**src/rtl/reorder_buffer_commit_if.sv**
```systemverilog
// Handshake bundle between dispatch/execute logic and the reorder buffer,
// including the retirement write port that drives the logical register file.
//   master : dispatch/execute side (drives alloc_* and cmp_*, observes retirement)
//   slave  : reorder buffer (accepts alloc_*/cmp_*, drives alloc_ready/alloc_tag
//            and the registered retirement outputs)
interface reorder_buffer_commit_if #(
    parameter int TAG_W = 4
);
    logic             alloc_valid;
    logic             alloc_reg_write;
    logic [4:0]       alloc_rd;
    logic             alloc_ready;
    logic [TAG_W-1:0] alloc_tag;
    logic             cmp_valid;
    logic [TAG_W-1:0] cmp_tag;
    logic [31:0]      cmp_data;
    logic             Reg_write;
    logic [4:0]       logical_address;
    logic [31:0]      write_data;
    logic             commit_valid;

    modport master (
        output alloc_valid, alloc_reg_write, alloc_rd,
        output cmp_valid, cmp_tag, cmp_data,
        input  alloc_ready, alloc_tag,
        input  Reg_write, logical_address, write_data, commit_valid
    );

    modport slave (
        input  alloc_valid, alloc_reg_write, alloc_rd,
        input  cmp_valid, cmp_tag, cmp_data,
        output alloc_ready, alloc_tag,
        output Reg_write, logical_address, write_data, commit_valid
    );
endinterface

```
**src/rtl/reorder_buffer_commit.sv**
```systemverilog
// In-order retirement buffer feeding the logical register file write port.
// Dispatch allocates entries at the tail in program order, execution units
// mark entries done by tag in any order, and the head retires (one per cycle)
// once done. Only retired results appear on Reg_write/logical_address/write_data.
// Ports:
//   clk    : rising-edge clock
//   reset  : asynchronous active-low reset
//   flush  : synchronous squash of every in-flight entry
//   bus    : alloc/complete handshake and registered retirement outputs
//   count  : occupied entries (0..DEPTH)
//   empty  : count == 0
//   full   : count == DEPTH
// DEPTH must be a power of two (>= 4) with TAG_W = log2(DEPTH), so head/tail
// wrap naturally through their own overflow.
module reorder_buffer_commit #(
    parameter int DEPTH = 16,
    parameter int TAG_W = 4
) (
    input  logic                 clk,
    input  logic                 reset,
    input  logic                 flush,
    reorder_buffer_commit_if.slave bus,
    output logic [TAG_W:0]       count,
    output logic                 empty,
    output logic                 full
);
    localparam logic [TAG_W:0] DEPTH_C = (TAG_W+1)'(DEPTH);

    logic [DEPTH-1:0] ent_valid;
    logic [DEPTH-1:0] ent_done;
    logic [DEPTH-1:0] ent_rw;
    logic [4:0]       ent_rd   [DEPTH];
    logic [31:0]      ent_data [DEPTH];

    logic [TAG_W-1:0] head;
    logic [TAG_W-1:0] tail;
    logic             do_alloc;
    logic             do_commit;
    logic             do_cmp;

    assign full            = (count == DEPTH_C);
    assign empty           = (count == '0);
    // A same-cycle commit does not open a slot: alloc_ready looks at full only.
    assign bus.alloc_ready = !full;
    assign bus.alloc_tag   = tail;

    assign do_alloc  = bus.alloc_valid && !full;
    assign do_commit = ent_valid[head] && ent_done[head];
    // The tail slot is only valid when the buffer is full, in which case no
    // allocation can happen, so allocation always wins over a completion there.
    assign do_cmp    = bus.cmp_valid && ent_valid[bus.cmp_tag];

    always_ff @(posedge clk or negedge reset) begin
        if (!reset) begin
            head      <= '0;
            tail      <= '0;
            count     <= '0;
            ent_valid <= '0;
            ent_done  <= '0;
        end else if (flush) begin
            head      <= '0;
            tail      <= '0;
            count     <= '0;
            ent_valid <= '0;
            ent_done  <= '0;
        end else begin
            if (do_cmp) begin
                ent_done[bus.cmp_tag] <= 1'b1;
            end
            if (do_commit) begin
                ent_valid[head] <= 1'b0;
                head            <= head + TAG_W'(1);
            end
            // Head and tail only coincide when empty (no commit) or full
            // (no alloc), so this never collides with the commit clear above.
            if (do_alloc) begin
                ent_valid[tail] <= 1'b1;
                ent_done[tail]  <= 1'b0;
                tail            <= tail + TAG_W'(1);
            end
            case ({do_alloc, do_commit})
                2'b10:   count <= count + (TAG_W+1)'(1);
                2'b01:   count <= count - (TAG_W+1)'(1);
                default: count <= count;
            endcase
        end
    end

    // Payload fields are qualified by valid/done, so they need no reset.
    always_ff @(posedge clk) begin
        if (do_alloc && !flush) begin
            ent_rw[tail] <= bus.alloc_reg_write;
            ent_rd[tail] <= bus.alloc_rd;
        end
        if (do_cmp && !flush) begin
            ent_data[bus.cmp_tag] <= bus.cmp_data;
        end
    end

    always_ff @(posedge clk or negedge reset) begin
        if (!reset) begin
            bus.Reg_write       <= 1'b0;
            bus.commit_valid    <= 1'b0;
            bus.logical_address <= '0;
            bus.write_data      <= '0;
        end else if (flush) begin
            bus.Reg_write    <= 1'b0;
            bus.commit_valid <= 1'b0;
        end else if (do_commit) begin
            bus.commit_valid    <= 1'b1;
            bus.logical_address <= ent_rd[head];
            bus.write_data      <= ent_data[head];
            // Register 0 is hardwired, so a retirement to it never writes.
            bus.Reg_write       <= ent_rw[head] && (ent_rd[head] != 5'd0);
        end else begin
            bus.Reg_write    <= 1'b0;
            bus.commit_valid <= 1'b0;
        end
    end
endmodule
```
**src/flat_wrapper.sv**
```systemverilog
// flat-port wrapper written by rule: the top's interface ports become plain ports
module reorder_buffer_commit_flat 
#(
    parameter int DEPTH = 16,
    parameter int TAG_W = 4
)
  (clk, reset, flush, count, empty, full, bus_alloc_valid, bus_alloc_reg_write, bus_alloc_rd, bus_cmp_valid, bus_cmp_tag, bus_cmp_data, bus_alloc_ready, bus_alloc_tag, bus_Reg_write, bus_logical_address, bus_write_data, bus_commit_valid);
  reorder_buffer_commit_if #(.TAG_W(TAG_W)) bus_i ();
  input  logic clk;
  input  logic reset;
  input  logic flush;
  output logic [TAG_W:0] count;
  output logic empty;
  output logic full;
  input wire logic [$bits(bus_i.alloc_valid)-1:0] bus_alloc_valid;
  input wire logic [$bits(bus_i.alloc_reg_write)-1:0] bus_alloc_reg_write;
  input wire logic [$bits(bus_i.alloc_rd)-1:0] bus_alloc_rd;
  input wire logic [$bits(bus_i.cmp_valid)-1:0] bus_cmp_valid;
  input wire logic [$bits(bus_i.cmp_tag)-1:0] bus_cmp_tag;
  input wire logic [$bits(bus_i.cmp_data)-1:0] bus_cmp_data;
  output wire logic [$bits(bus_i.alloc_ready)-1:0] bus_alloc_ready;
  output wire logic [$bits(bus_i.alloc_tag)-1:0] bus_alloc_tag;
  output wire logic [$bits(bus_i.Reg_write)-1:0] bus_Reg_write;
  output wire logic [$bits(bus_i.logical_address)-1:0] bus_logical_address;
  output wire logic [$bits(bus_i.write_data)-1:0] bus_write_data;
  output wire logic [$bits(bus_i.commit_valid)-1:0] bus_commit_valid;
  assign bus_i.alloc_valid = bus_alloc_valid;
  assign bus_i.alloc_reg_write = bus_alloc_reg_write;
  assign bus_i.alloc_rd = bus_alloc_rd;
  assign bus_i.cmp_valid = bus_cmp_valid;
  assign bus_i.cmp_tag = bus_cmp_tag;
  assign bus_i.cmp_data = bus_cmp_data;
  assign bus_alloc_ready = bus_i.alloc_ready;
  assign bus_alloc_tag = bus_i.alloc_tag;
  assign bus_Reg_write = bus_i.Reg_write;
  assign bus_logical_address = bus_i.logical_address;
  assign bus_write_data = bus_i.write_data;
  assign bus_commit_valid = bus_i.commit_valid;
  reorder_buffer_commit #(.DEPTH(DEPTH), .TAG_W(TAG_W)) u_core (.clk(clk), .reset(reset), .flush(flush), .bus(bus_i), .count(count), .empty(empty), .full(full));
endmodule
```
**config.mk**
```make
export PLATFORM = asap7
export DESIGN_NAME = reorder_buffer_commit_flat
export DESIGN_NICKNAME = d
export VERILOG_FILES = /design/src/rtl/reorder_buffer_commit_if.sv /design/src/rtl/reorder_buffer_commit.sv /design/src/flat_wrapper.sv
export SDC_FILE = /design/constraint.sdc
export NUM_CORES = 1
export LEC_CHECK = 0
export BUFFER_PORTS_ARGS = -buffer_cell BUFx2_ASAP7_75t_R
export CAP_MARGIN = 20
export CORE_MARGIN = 0.75
export CORE_UTILIZATION = 47
export CORNER = TC
export CTS_BUF_LIST = BUFx4_ASAP7_75t_R BUFx8_ASAP7_75t_R
export DETAILED_ROUTE_END_ITERATION = 8
export PLACE_DENSITY = 0.63
export SLEW_MARGIN = 20
export SYNTH_ARGS = -nofsm -noshare
export SYNTH_HDL_FRONTEND = slang
export SYNTH_SLANG_ARGS = --single-unit
```
**constraint.sdc**
```tcl
# times in ps, capacitances in fF
create_clock -name clk -period 610 [get_ports clk]
set_input_delay 122 -clock clk [delete_from_list [all_inputs] [get_ports clk]]
set_output_delay 122 -clock clk [all_outputs]
set_load 1 [all_outputs]
```
# [After elaboration in Yosys (flattened, before gate mapping)]
# Memories as Yosys holds them, arrays and structs flattened. A register that Yosys moved wholly into a read port is not among the register bits.
# Cells that the tools add are included.
[word_totals] elab_cells=86 ramBits=592 ff_bits=68 input_bits=47 memories=2
[mem_list] memory="u_core.ent_data" words=16 word_bits=32 read_ports=1 rd_clocked_by_memory_dff=1 write_ports=1 line_no="reorder_buffer_commit.sv:33" source="logic [31:0] ent_data [DEPTH];"
[mem_list] memory="u_core.ent_rd" words=16 word_bits=5 read_ports=1 rd_clocked_by_memory_dff=0 write_ports=1 line_no="reorder_buffer_commit.sv:32" source="logic [4:0] ent_rd [DEPTH];"
[classes] muxes=37 bitwise=7 reduce_logical=18 eq_ne=3 add_sub_neg=4 magnitude_cmp=6
[ops] cell="two-way mux 16 bit" n=8
[ops] cell="bitwise AND 16 bit" n=2
[ops] cell="inverter 16 bit" n=2
[ops] cell="bitwise OR 16 bit" n=2
[ops] cell="binary-select mux 1 bit (select 4 bit)" n=4
[ops] cell="bitwise mux 16 bit" n=1
[ops] cell="two-way mux 4 bit" n=4
[ops] cell="< comparator 4 x 5 -> 1 bit (second input constant)" n=3
[ops] cell="two-way mux 1 bit" n=15
[ops] cell="demux 1 bit (select 4 bit)" n=3
[ops] cell=">= comparator 4 x 1 -> 1 bit (second input constant)" n=3
[ops] cell="case mux 5 bit (2 select lines)" n=1
[ops] cell="logical AND 1 bit" n=9
[ops] cell="adder 4 x 1 -> 4 bit (second input constant)" n=2
[ops] cell="adder 5 x 1 -> 5 bit (second input constant)" n=1
[ops] cell="== test 5 bit (second input constant)" n=1
[ops] cell="zero test 5 bit" n=1
[ops] cell="two-way mux 5 bit" n=1
[ops] cell="nonzero test 5 bit" n=1
[ops] cell="subtractor 5 x 1 -> 5 bit (second input constant)" n=1
[ops] cell="nonzero test 2 bit" n=2
[ops] cell="zero test 1 bit" n=3
[ops] cell="nonzero test 3 bit" n=1
[ops] cell="== test 2 x 1 -> 1 bit (second input constant)" n=1
[ops] cell="3 further kinds" n=3

# [Logic depth before layout (Yosys ltp)]
# Gate-level depths: netlist of the first run.
[logic_depth] word_depth=11 ltp_mapped=14 mapped_depth_nobuf=11

# [Worst setup path after synthesis of the first run]
# Ideal clock, no wire load.
[synth_path] kind="flip-flop to flip-flop" startpoint="register u_core.head[0]" endpoint="register u_core.count[3]" required_ps=581.6 path_stages_with_launch=14 setup_time_ps=28.4 t_arrival_ps=433.2 period_less_slack_ps=461.6 slack_ps=148.4 path_cell_list="DFFASRHQNx1 > INVx1 > BUFx2 > OA211x2 > OA33x2 > NAND3x1 > OR3x1 > BUFx2 > FAx1 > FAx1 > INVx1 > OA211x2 > OR3x1 > AOI21x1"
[synth_between] elab_chain_cells=6 word_cells_on_any_way=10
[synth_lines] element="start, declared" line_no="reorder_buffer_commit.sv:35" source="logic [TAG_W-1:0] head;"
[synth_lines] element="start signal, assigned" line_no="reorder_buffer_commit.sv:72" source="head <= head + TAG_W'(1);"
[synth_lines] element="binary-select mux 1 bit (select 4 bit)" line_no="reorder_buffer_commit.sv:48" source="assign do_commit = ent_valid[head] && ent_done[head];"
[synth_lines] element="two-way mux 1 bit (implied by the code)" line_no="reorder_buffer_commit.sv:48"
[synth_lines] element="logical AND 1 bit (*)" line_no="reorder_buffer_commit.sv:48"
[synth_lines] element="== test 2 x 1 -> 1 bit / == test 2 bit (equally long branches)" line_no="reorder_buffer_commit.sv:81" source="case ({do_alloc, do_commit})"
[synth_lines] element="case mux 5 bit (2 select lines)" line_no="reorder_buffer_commit.sv:81"
[synth_lines] element="two-way mux 5 bit" line_no="reorder_buffer_commit.sv:60" source="end else if (flush) begin"
[synth_lines] element="end signal, assigned" line_no="reorder_buffer_commit.sv:82" source="2'b10: count <= count + (TAG_W+1)'(1);"
[synth_lines] element="end signal, assigned" line_no="reorder_buffer_commit.sv:83" source="2'b01: count <= count - (TAG_W+1)'(1);"
[synth_lines] element="end signal, assigned" line_no="reorder_buffer_commit.sv:84" source="default: count <= count;"
[synth_lines] element="end, declared" line_no="reorder_buffer_commit.sv:23" source="output logic [TAG_W:0] count,"
# Mark *: on every way between the ends. The rest lies on a longest branch, timed or not. The select of a mux whose other input is x is not followed.
# A chain may end at the register's enable or synchronous reset.

# [Final worst setup path of the first run]
# Ends and elaborated chain as after synthesis.

==> results.py, run 1 <==
metrics = {
    "routing": {
        "final_antenna_net_count": 0,
        "routed-wl-m3_mm": 4.91,
        "dr.first_iter.drc_count": 642,
        "drt_first_pass_iters": 4,
        "vias_per_cell": 7.79,
        "drc_errors": 0,
        "avgRoutedWirePerCell_um": 2.49,
        "vias": 32350,
        "wl_m2_mm": 4.43,
        "dr_wl_m4_um": 739,
        "top_layer": "M5",
        "wl_mm": 10.4,
    },
    "layout": {
        "final_nets": 3839,
        "drive_gt1_share_pct": 32.1,
        "diodes": 0,
        "area_growth_pct": 4.05,
    },
    "clock_network": {
        "ctsResizeCount": 0,
        "htreeDepth": 3,
        "clk_pin_slew_ps": 15,
        "cts_root_buf": "BUFx8",
        "post-cts-setup-buffer-count": 0,
        "cts_buffers": 85,
        "cts_tree": "done",
        "clock-sinks": 692,
        "clock_latency_ps": 96,
        "clockBufferDepth": 3,
        "ctsHoldBuffers": 0,
    },
    "floorplan": {
        "dieArea_mm2": 0.00113,
        "die_height_um": 33.6,
        "fp.coreArea_mm2": 0.00102,
        "start_util_pct": 47.4,
        "placementRows": 118,
        "die_x_um": 33.6,
        "io_pins": 98,
    },
    "setup_path": {
        "critPathRequiredTime_ps": 681,
        "ff2ff_path_depth": 11,
        "crit_path_end_kind": "register",
        "slowest_delay_ps": 71,
        "path_cells": "BUFx3, OA211x2, OA33x2, NAND3x1, OR3x1, FAx1, FAx1, INVx1, OA211x2, OR3x1, AOI21x1",
        "crit_path_max_fanout": 34,
        "critPathLaunchType": "register",
        "crit_slowest_cell": "DFFASRHQNx1",
        "r2r_slack_ps": 103,
        "reg2reg_from": "u_core.head[0]",
        "arrival_ps": 578,
        "rr_endpoint": "u_core.count[3]",
        "crit_type": "register to register",
    },
    "synthesis": {
        "synth_top_area_cell": "DFFHQNx1",
        "syn_area_um2": 485,
        "synth_top_area_share_pct": 36.5,
        "synth.most_common_cell": "NAND2x1",
        "syn_inst": 3803,
        "ys_ff_latch": 692,
        "synth_area_leaders": "DFFHQNx1 (37%), NAND2x1 (16%), OA21x2 (12%)",
        "ys.flop_type": "DFFHQNx1",
        "synth_common_cells": "NAND2x1 (862), DFFHQNx1 (608), OA21x2 (558)",
        "yosysSeqAreaShare_pct": 43.1,
        "ys_warn_count": 1,
        "synth.distinct_cells": 29,
        "async_flop_share_pct": 12.1,
        "synth_area_per_cell_um2": 0.128,
    },
    "grt": {
        "grt-ovfl-total": 0,
        "grt_pass1_wl_mm": 15.7,
        "grt_max_degree": 152,
        "grt_use_total_pct": 10.7,
        "grt_pass1_vias": 27601,
    },
    "timing": {
        "worst_hold_slack_ps": 52.8,
        "setup_viol": 0,
        "period_minus_slack_ps": 507,
        "hold_viol_final": 0,
        "tightest_slew_ps": 259,
        "relSlewSlack_pct": 19.2,
        "finalMaxSlewViolations": 0,
        "fin_setup_tns_ps": 0,
        "rsz0062_at_grt": "no",
        "fmax_mhz": 1970,
        "period_share_pct": 83.1,
        "fin_skew_ps": 6.89,
    },
    "power_and_ir_drop": {
        "p_int_w": 0.00234,
        "p_comb_share_pct": 11.1,
        "swShare_pct": 23.1,
        "power.switching_w": 0.000703,
        "p_seq_share_pct": 50.1,
        "power_density_mw_per_mm2": 6030,
        "power.leakage_nw": 497,
        "ir_drop_v": 0.00253,
        "pwr-share-clk_pct": 38.8,
    },
    "run": {
        "maxCapViolations": 0,
    },
    "place": {
        "dp_hpwl_mm": 5.56,
        "gp_congestion": 0.547,
        "portBuffers": 97,
    },
    "outcome": {
        "status": "finished, final reports clean",
    },
    "hold_path": {
        "min_path_type": "input pin to async pin",
    },
}
-- placed cells by master, fill, tap and decap left out, drive strengths merged --
cell,Yosys,layout
NAND2,864,864
DFFHQN,608,608
OA21,558,558
INV,392,406
OA211,346,346
BUF,326,284
OR3,217,217
AO21,120,120
NOR2,109,109
DFFASRHQN,84,84
TIEHI,1,84
AND3,82,82
OAI21,23,23
AND2,20,20
OR5,16,16
OR4,11,11
OR2,9,9
AND4,6,6
NAND3,3,3
OA33,2,2
XNOR2,2,2
AOI21,2,2
FA,2,2
-- sequential cells by signal (all words and copies together) (netlist names) --
| name | flops |
|---|---|
| u_core.ent_rw | 16 |
| u_core.ent_rd | 80 |
| u_core.head | 4 |
| u_core.ent_done | 16 |
| u_core.count | 5 |
| u_core.bus.Reg_write | 1 |
| u_core.ent_valid | 16 |
| u_core.ent_data | 512 |
| u_core.bus.logical_address | 5 |
| u_core.bus.write_data | 32 |
| u_core.bus.commit_valid | 1 |
| u_core.bus.alloc_tag | 4 |
-- through the flow --
step	setup slack, ps	cells	utilization (%)	cell area [µm²]	total power, W
floorplan	148	3886	-	489	0.00185
global placement	103	3997	47.0	481	0.00190
detailed placement	101	3997	47.0	481	0.00190
CTS	103	4152	49.3	504	0.00306
global route	90.8	4154	49.3	505	0.00313
finish	103	4154	49.3	505	0.00305
-- cells by family (layout without fill, tap and decap cells) --
group           after synthesis  in the layout  synth area share (%)
xor+xnor                      2              2                0.0661
other cells                   1             84               0.00901
fa+ha+maj                     2              2                0.0841
buf+inv                     718            690                  9.58
simple gates               1337           1337                  24.3
flops                       692            692                  43.1
compound gates             1051           1051                  22.9
-- metal layers --
layer  global-route usage [%]  vias up
M1                          -    12429
M2                       27.1    18285
M3                       21.2     1436
M4                       1.92      200
M5                       2.23        0
M6                          0        0
M7                          0        -
-- cell type report --
cell class,instances,area (µm²)
clock inverters,14,0.933
fillers,5462,519
repair buffers,143,13.6
flip-flops and latches,692,209
clock buffers,141,22.1
multi-input cells,2392,230
tie cells,84,3.67
well taps,296,8.63
inverters,392,17.3
-- power by group through the flow --
stage	logic, W	registers (W)	clock network (W)
after floorplan	0.000294	0.00156	0
after detailed placement	0.000337	0.00156	0
after CTS	0.000339	0.00153	0.00119
final	0.000338	0.00153	0.00118
after global placement	0.000335	0.00157	0
after global routing	0.000357	0.00153	0.00124
-- worst max-delay path by stage --
stage / slack, ps / end / cells past startpoint / start
after floorplan: 148 / u_core.count[3] / 13 / u_core.head[0]
after global placement: 103 / u_core.count[3] / 11 / u_core.head[0]
after detailed placement: 101 / u_core.ent_data[9][28] / 9 / bus_cmp_tag[1]
after CTS: 103 / u_core.count[3] / 11 / u_core.head[0]
after global routing: 91 / u_core.count[3] / 11 / u_core.head[0]
final: 103 / u_core.count[3] / 11 / u_core.head[0]
-- critical path: cells and delay by family, from the launching register on --
kind            cells  cell delay [ps]
flops               1               71
buf+inv             2               62
simple gates        3              105
compound gates      4              155
fa+ha+maj           2               86
No activity file was read; power rests on OpenSTA's default activity.
==> run 2: changes to the inputs <==
- PLACE_DENSITY: 0.63 -> 0.66
- clock period: 610 -> 430 ps (I/O delays scaled with it)
==> run 2 against run 1 <==
  * The run now ends with negative setup slack unresolved
  * Non-clock buffer count grew 85
  * Count of clock-buffer cells in the layout grew 9
  * First-iteration DRC count grew 9.2%
  * Register-to-register slack lost 110 ps
  * Clock skew shrank 0.13 ps
  * Largest power group unchanged
  * Wire length is essentially flat
  * Flip-flop and latch count is the same
  * Fmax grew 16%
  * Total power grew 43%
  * Via count grew 1.4%
  * Final area grew 2.2%
==> results.py, run 2 (same netlist as run 1, synthesis figures left out) <==
metrics = {
    "timing": {
        "setup_ws_ps": -5.49,
        "relSlewSlack_pct": 32.9,
        "period_share_pct": 101,
        "worst_hold_slack_ps": 17.7,
        "period_minus_slack_ps": 435,
        "hold_viol_final": 0,
        "fmax_mhz": 2300,
        "tightest_slew_ps": 215,
        "finalMaxSlewViolations": 0,
        "rsz0062_at_grt": "yes",
        "fin_skew_ps": 6.76,
        "setup_viol": 2,
    },
    "layout": {
        "drive_gt1_share_pct": 33.7,
        "diodes": 0,
        "final_nets": 3925,
        "final_common_cell": "NAND2x1",
        "fillers": 5303,
        "layout_common_cells": "NAND2x1 (861), DFFHQNx1 (608), OA21x2 (558)",
        "largestRegisters": "u_core.ent_data x512, u_core.ent_rd x80, u_core.bus.write_data x32",
        "area_growth_pct": 6.38,
        "top_register": "u_core.ent_data",
        "largest_reg_flops": 512,
    },
    "floorplan": {
        "die_x_um": 33.6,
        "fp.coreArea_mm2": 0.00102,
        "die_height_um": 33.6,
        "dieArea_mm2": 0.00113,
        "io_pins": 98,
        "start_util_pct": 47.4,
        "placementRows": 118,
    },
    "outcome": {
        "status": "complete, but fails checks",
        "violations": "negative setup slack",
    },
    "run": {
        "maxCapViolations": 0,
    },
    "clock_network": {
        "cts_tree": "done",
        "cts_buffers": 86,
        "clock-sinks": 692,
        "clk_pin_slew_ps": 17,
        "htreeDepth": 3,
        "clock_latency_ps": 96,
        "cts_root_buf": "BUFx8",
        "clockBufferDepth": 3,
    },
    "power_and_ir_drop": {
        "power_w": 0.00434,
        "power.leakage_nw": 525,
        "ir_drop_v": 0.00418,
        "power_density_mw_per_mm2": 8410,
    },
    "setup_path": {
        "crit_path_max_fanout": 20,
        "crit_type": "register to register",
        "crit_path_end_kind": "register",
        "critPathRequiredTime_ps": 503,
        "arrival_ps": 508,
        "critPathLaunchType": "register",
    },
    "routing": {
        "wl_mm": 10.4,
        "drc_errors": 0,
        "vias_per_cell": 7.73,
        "final_antenna_net_count": 0,
        "avgRoutedWirePerCell_um": 2.44,
        "dr.first_iter.drc_count": 701,
        "drt_first_pass_iters": 4,
        "vias": 32787,
    },
    "grt": {
        "grt_pass1_vias": 28070,
        "grt_max_degree": 138,
        "grt-ovfl-total": 0,
        "grt_pass1_wl_mm": 15.7,
        "grt_use_total_pct": 10.7,
    },
    "hold_path": {
        "min_path_type": "input pin to async pin",
    },
    "place": {
        "dp_hpwl_mm": 6.13,
        "portBuffers": 97,
        "gp_congestion": 0.542,
    },
}
run 2: cell types whose count changed in the layout (fill, tap and decap cells not counted), moves of 4 or more:
cell / before / now
BUFx6f: 25 / 53
BUFx24: 2 / 6
BUFx8: 106 / 102
BUFx3: 17 / 67
BUFx4: 35 / 49
INVx2: 7 / 2
run 2: repair_timing:
action	in CTS	in global routing
hold buffers	0	1
setup buffers	1	1
gates resized for setup	1	3
setup endpoints to repair	3	8
endpoints found under the hold margin	0	1
run 2: power by group:
group	switching [W]	leakage (nW)	internal (W)	total (W)
sequential	0.000103	144	0.00206	0.00217
combinational	0.000198	350	0.000285	0.000483
clock	0.000696	30.8	0.000999	0.00169
total	0.000997	525	0.00335	0.00434
run 2: worst paths after layout:
| kind | startpoint | end | slack (ps) | cells past startpoint |
|---|---|---|---|---|
| worst min-delay path | reset | u_core.count[4] | 18 | 2 |
| worst max-delay path | u_core.head[1] | u_core.count[3] | -5 | 12 |
| worst min register to register | u_core.ent_valid[15] | u_core.ent_valid[15] | 65 | 1 |
| worst max register to register | u_core.head[1] | u_core.count[3] | -5 | 12 |
| min in group clk | flush | u_core.count[3] | 35 | 2 |
| max in group asynchronous | reset | u_core.ent_valid[0] | 306 | 3 |
run 2: area by class of cell:
cell class,count,area [µm²],area share (%)
timing repair buffer,228,24.2,4.68
sequential,692,209,40.5
inverter,392,17.3,3.35
multi-input combinational,2392,230,44.5
clock inverter,8,0.904,0.175
tie,84,3.67,0.711
clock buffer,150,22.7,4.39
tap,296,8.63,1.67
run 2: routing by layer:
metal | wire (µm) | GRT usage (%) | up-vias
M1 | - | - | 12602
M5 | 212 | 1.98 | 0
M3 | 5040 | 21.7 | 1520
M6 | 0 | 0 | 0
M4 | 838 | 1.89 | 175
M2 | 4270 | 26.6 | 18490
M7 | 0 | 0 | -
run 2: critical path, cell delays in order, from the launching register on:
cell and delay (ps):
DFFASRHQNx1 67, BUFx6f 33, NAND2x1 11, OA211x2 35, OA33x2 47, NAND3x2 21, OR3x1 32, FAx1 32
FAx1 37, INVx1 12, OA211x2 38, OR3x1 31, AOI21x1 12
run 2: stage by stage:
step	setup TNS, ps	setup slack, ps	instance area [µm²]	cells	util (%)
2_1_floorplan	-15.6	-15.6	489	3886	-
3_3_place_gp	-8.43	-4.66	491	4077	47.9
3_5_place_dp	-10.9	-5.95	491	4077	47.9
4_1_cts	-7.22	-4.09	514	4236	50.3
5_1_grt	-40.0	-20.1	516	4242	50.4
6_report	-10.4	-5.49	516	4242	50.4
==> run 3: changes to the inputs <==
- CTS_BUF_LIST: BUFx4_ASAP7_75t_R BUFx8_ASAP7_75t_R -> BUFx4_ASAP7_75t_R
- MAX_ROUTING_LAYER: not set -> M5
- PLACE_DENSITY: 0.66 -> 0.63
- clock period: 430 -> 480 ps (I/O delays scaled with it)
==> run 3 against run 2 <==
  * The run now ends clean
  * Final cell count increased by 0.54%
  * Die area unchanged
  * Global-route usage increased by 3.4 points
==> results.py, run 3 (same netlist as run 1, synthesis figures left out) <==
metrics = {
    "outcome": {
        "status": "finished, final reports clean",
    },
    "grt": {
        "use_m2_pct": 27.2,
        "grt_max_degree": 136,
        "grt_use_total_pct": 14.1,
        "grt-ovfl-total": 0,
        "grtUsagem3_pct": 21.2,
        "grt_pass1_wl_mm": 15.7,
        "grt_pass1_vias": 27906,
        "busiest_layer": "M2",
        "use_m4_pct": 2.19,
    },
    "power_and_ir_drop": {
        "power_w": 0.00370,
        "ir_drop_v": 0.00349,
        "power.leakage_nw": 514,
        "power_density_mw_per_mm2": 7230,
    },
    "floorplan": {
        "die_height_um": 33.6,
        "placementRows": 118,
        "start_util_pct": 47.4,
        "dieArea_mm2": 0.00113,
        "die_x_um": 33.6,
        "fp.coreArea_mm2": 0.00102,
        "io_pins": 98,
    },
    "hold_path": {
        "min_path_type": "input pin to register",
        "hold_end": "u_core.count[3]",
        "hold_depth": 2,
        "hp-start": "flush",
    },
    "clock_network": {
        "clockBufferDepth": 3,
        "clk_pin_slew_ps": 18,
        "cts_tree": "done",
        "ctsResizeCount": 0,
        "cts_root_buf": "BUFx4",
        "htreeDepth": 3,
        "cts_buffers": 119,
        "clock_latency_ps": 119,
        "clock-sinks": 692,
    },
    "place": {
        "gp_congestion": 0.602,
        "dp_cells": 4043,
        "dp_hpwl_mm": 5.95,
        "portBuffers": 97,
    },
    "setup_path": {
        "reg2reg_from": "u_core.head[1]",
        "arrival_ps": 540,
        "rr_endpoint": "u_core.count[3]",
        "critPathRequiredTime_ps": 577,
        "slowest_delay_ps": 67,
        "crit_slowest_cell": "DFFASRHQNx1",
        "path_cells": "BUFx6f, NAND2x1, OA211x2, OA33x2, NAND3x1, OR3x1, FAx1, FAx1, INVx1, OA211x2, OR3x1, AOI21x1",
        "crit_type": "register to register",
        "crit_buf_inv": 2,
        "critPathLaunchType": "register",
        "r2r_slack_ps": 37,
        "ff2ff_path_depth": 12,
        "crit_path_end_kind": "register",
        "crit_path_max_fanout": 22,
        "cp_top_family": "compound AO/OA/AOI/OAI gates",
    },
    "layout": {
        "area_growth_pct": 5.33,
        "largestRegisters": "u_core.ent_data x512, u_core.ent_rd x80, u_core.bus.write_data x32",
        "top_register": "u_core.ent_data",
        "fin_cells": 4265,
        "post-route-util_pct": 50.0,
        "largest_reg_flops": 512,
        "drive_gt1_share_pct": 34.1,
        "layout_common_cells": "NAND2x1 (862), DFFHQNx1 (608), OA21x2 (558)",
        "final_common_cell": "NAND2x1",
        "final_nets": 3930,
        "diodes": 0,
    },
    "timing": {
        "tightest_slew_ps": 227,
        "fin_skew_ps": 10.1,
        "period_share_pct": 92.3,
        "setup_viol": 0,
        "fmax_mhz": 2260,
        "fin_setup_tns_ps": 0,
        "period_minus_slack_ps": 443,
        "finalMaxSlewViolations": 0,
        "rsz0062_at_grt": "no",
        "relSlewSlack_pct": 29.2,
        "hold_viol_final": 0,
    },
    "run": {
        "maxCapViolations": 0,
    },
    "routing": {
        "wl_mm": 10.4,
        "avgRoutedWirePerCell_um": 2.45,
        "drc_errors": 0,
        "drt_first_pass_iters": 4,
        "vias": 32632,
        "final_antenna_net_count": 0,
        "dr.first_iter.drc_count": 624,
        "vias_per_cell": 7.65,
    },
}
[run 3: what timing repair did]
action / CTS / global route
hold endpoints to repair: 10 / 3
setup buffers: 0 / 2
hold buffers: 1 / 1
endpoints found under the setup margin: 0 / 1
[run 3: worst reg2reg max path, delay by kind of cell, from the launching register on]
family                   cells  stage delay, ps
buffers and inverters        2              48
AND/OR/NAND/NOR              4              95
flip-flops                   1              67
adder cells (fa/ha/maj)      2              78
AO/OA/AOI/OAI                4             133
[run 3: final cells by class]
class	count	area (µm²)
sequential	692	209
fill	5511	512
clock buffer	189	19.3
tap	296	8.63
tie	84	3.67
multi-input combinational	2392	230
timing repair buffer	200	22.3
clock inverter	20	1.27
inverter	392	17.3
[run 3: layer usage]
layer | routed length, µm | part of all wire, %
M2 | 4490 | 43
M3 | 4880 | 47
M4 | 782 | 7.5
M5 | 293 | 2.8
M6 | 0 | 0
M7 | 0 | 0
[run 3: how the worst max path moves through the flow]
stage                     depth (start not counted)  slack, ps               to           start
after floorplan                                  13         18  u_core.count[3]  u_core.head[0]
after global placement                           11         16  u_core.count[3]  u_core.head[0]
after detailed placement                         11         14  u_core.count[3]  u_core.head[0]
after CTS                                        11         14  u_core.count[3]  u_core.head[0]
after global routing                             12         22  u_core.count[3]  u_core.head[1]
final                                            12         37  u_core.count[3]  u_core.head[1]
[run 3: power by group]
group | leakage (nW) | internal [W] | switching (W)
registers | 144 | 0.00184 | 0.0000923
logic | 346 | 0.000255 | 0.000177
clock network | 23.8 | 0.000704 | 0.000628
[run 3: per-stage QoR]
stage	hold WS [ps]	setup slack, ps	cell area [µm²]
global placement	63.3	15.9	487
floorplan	60.4	18.4	489
global route	6.00	21.5	511
detailed placement	63.9	14.4	487
CTS	8.18	13.6	508
finish	18.4	37.2	511
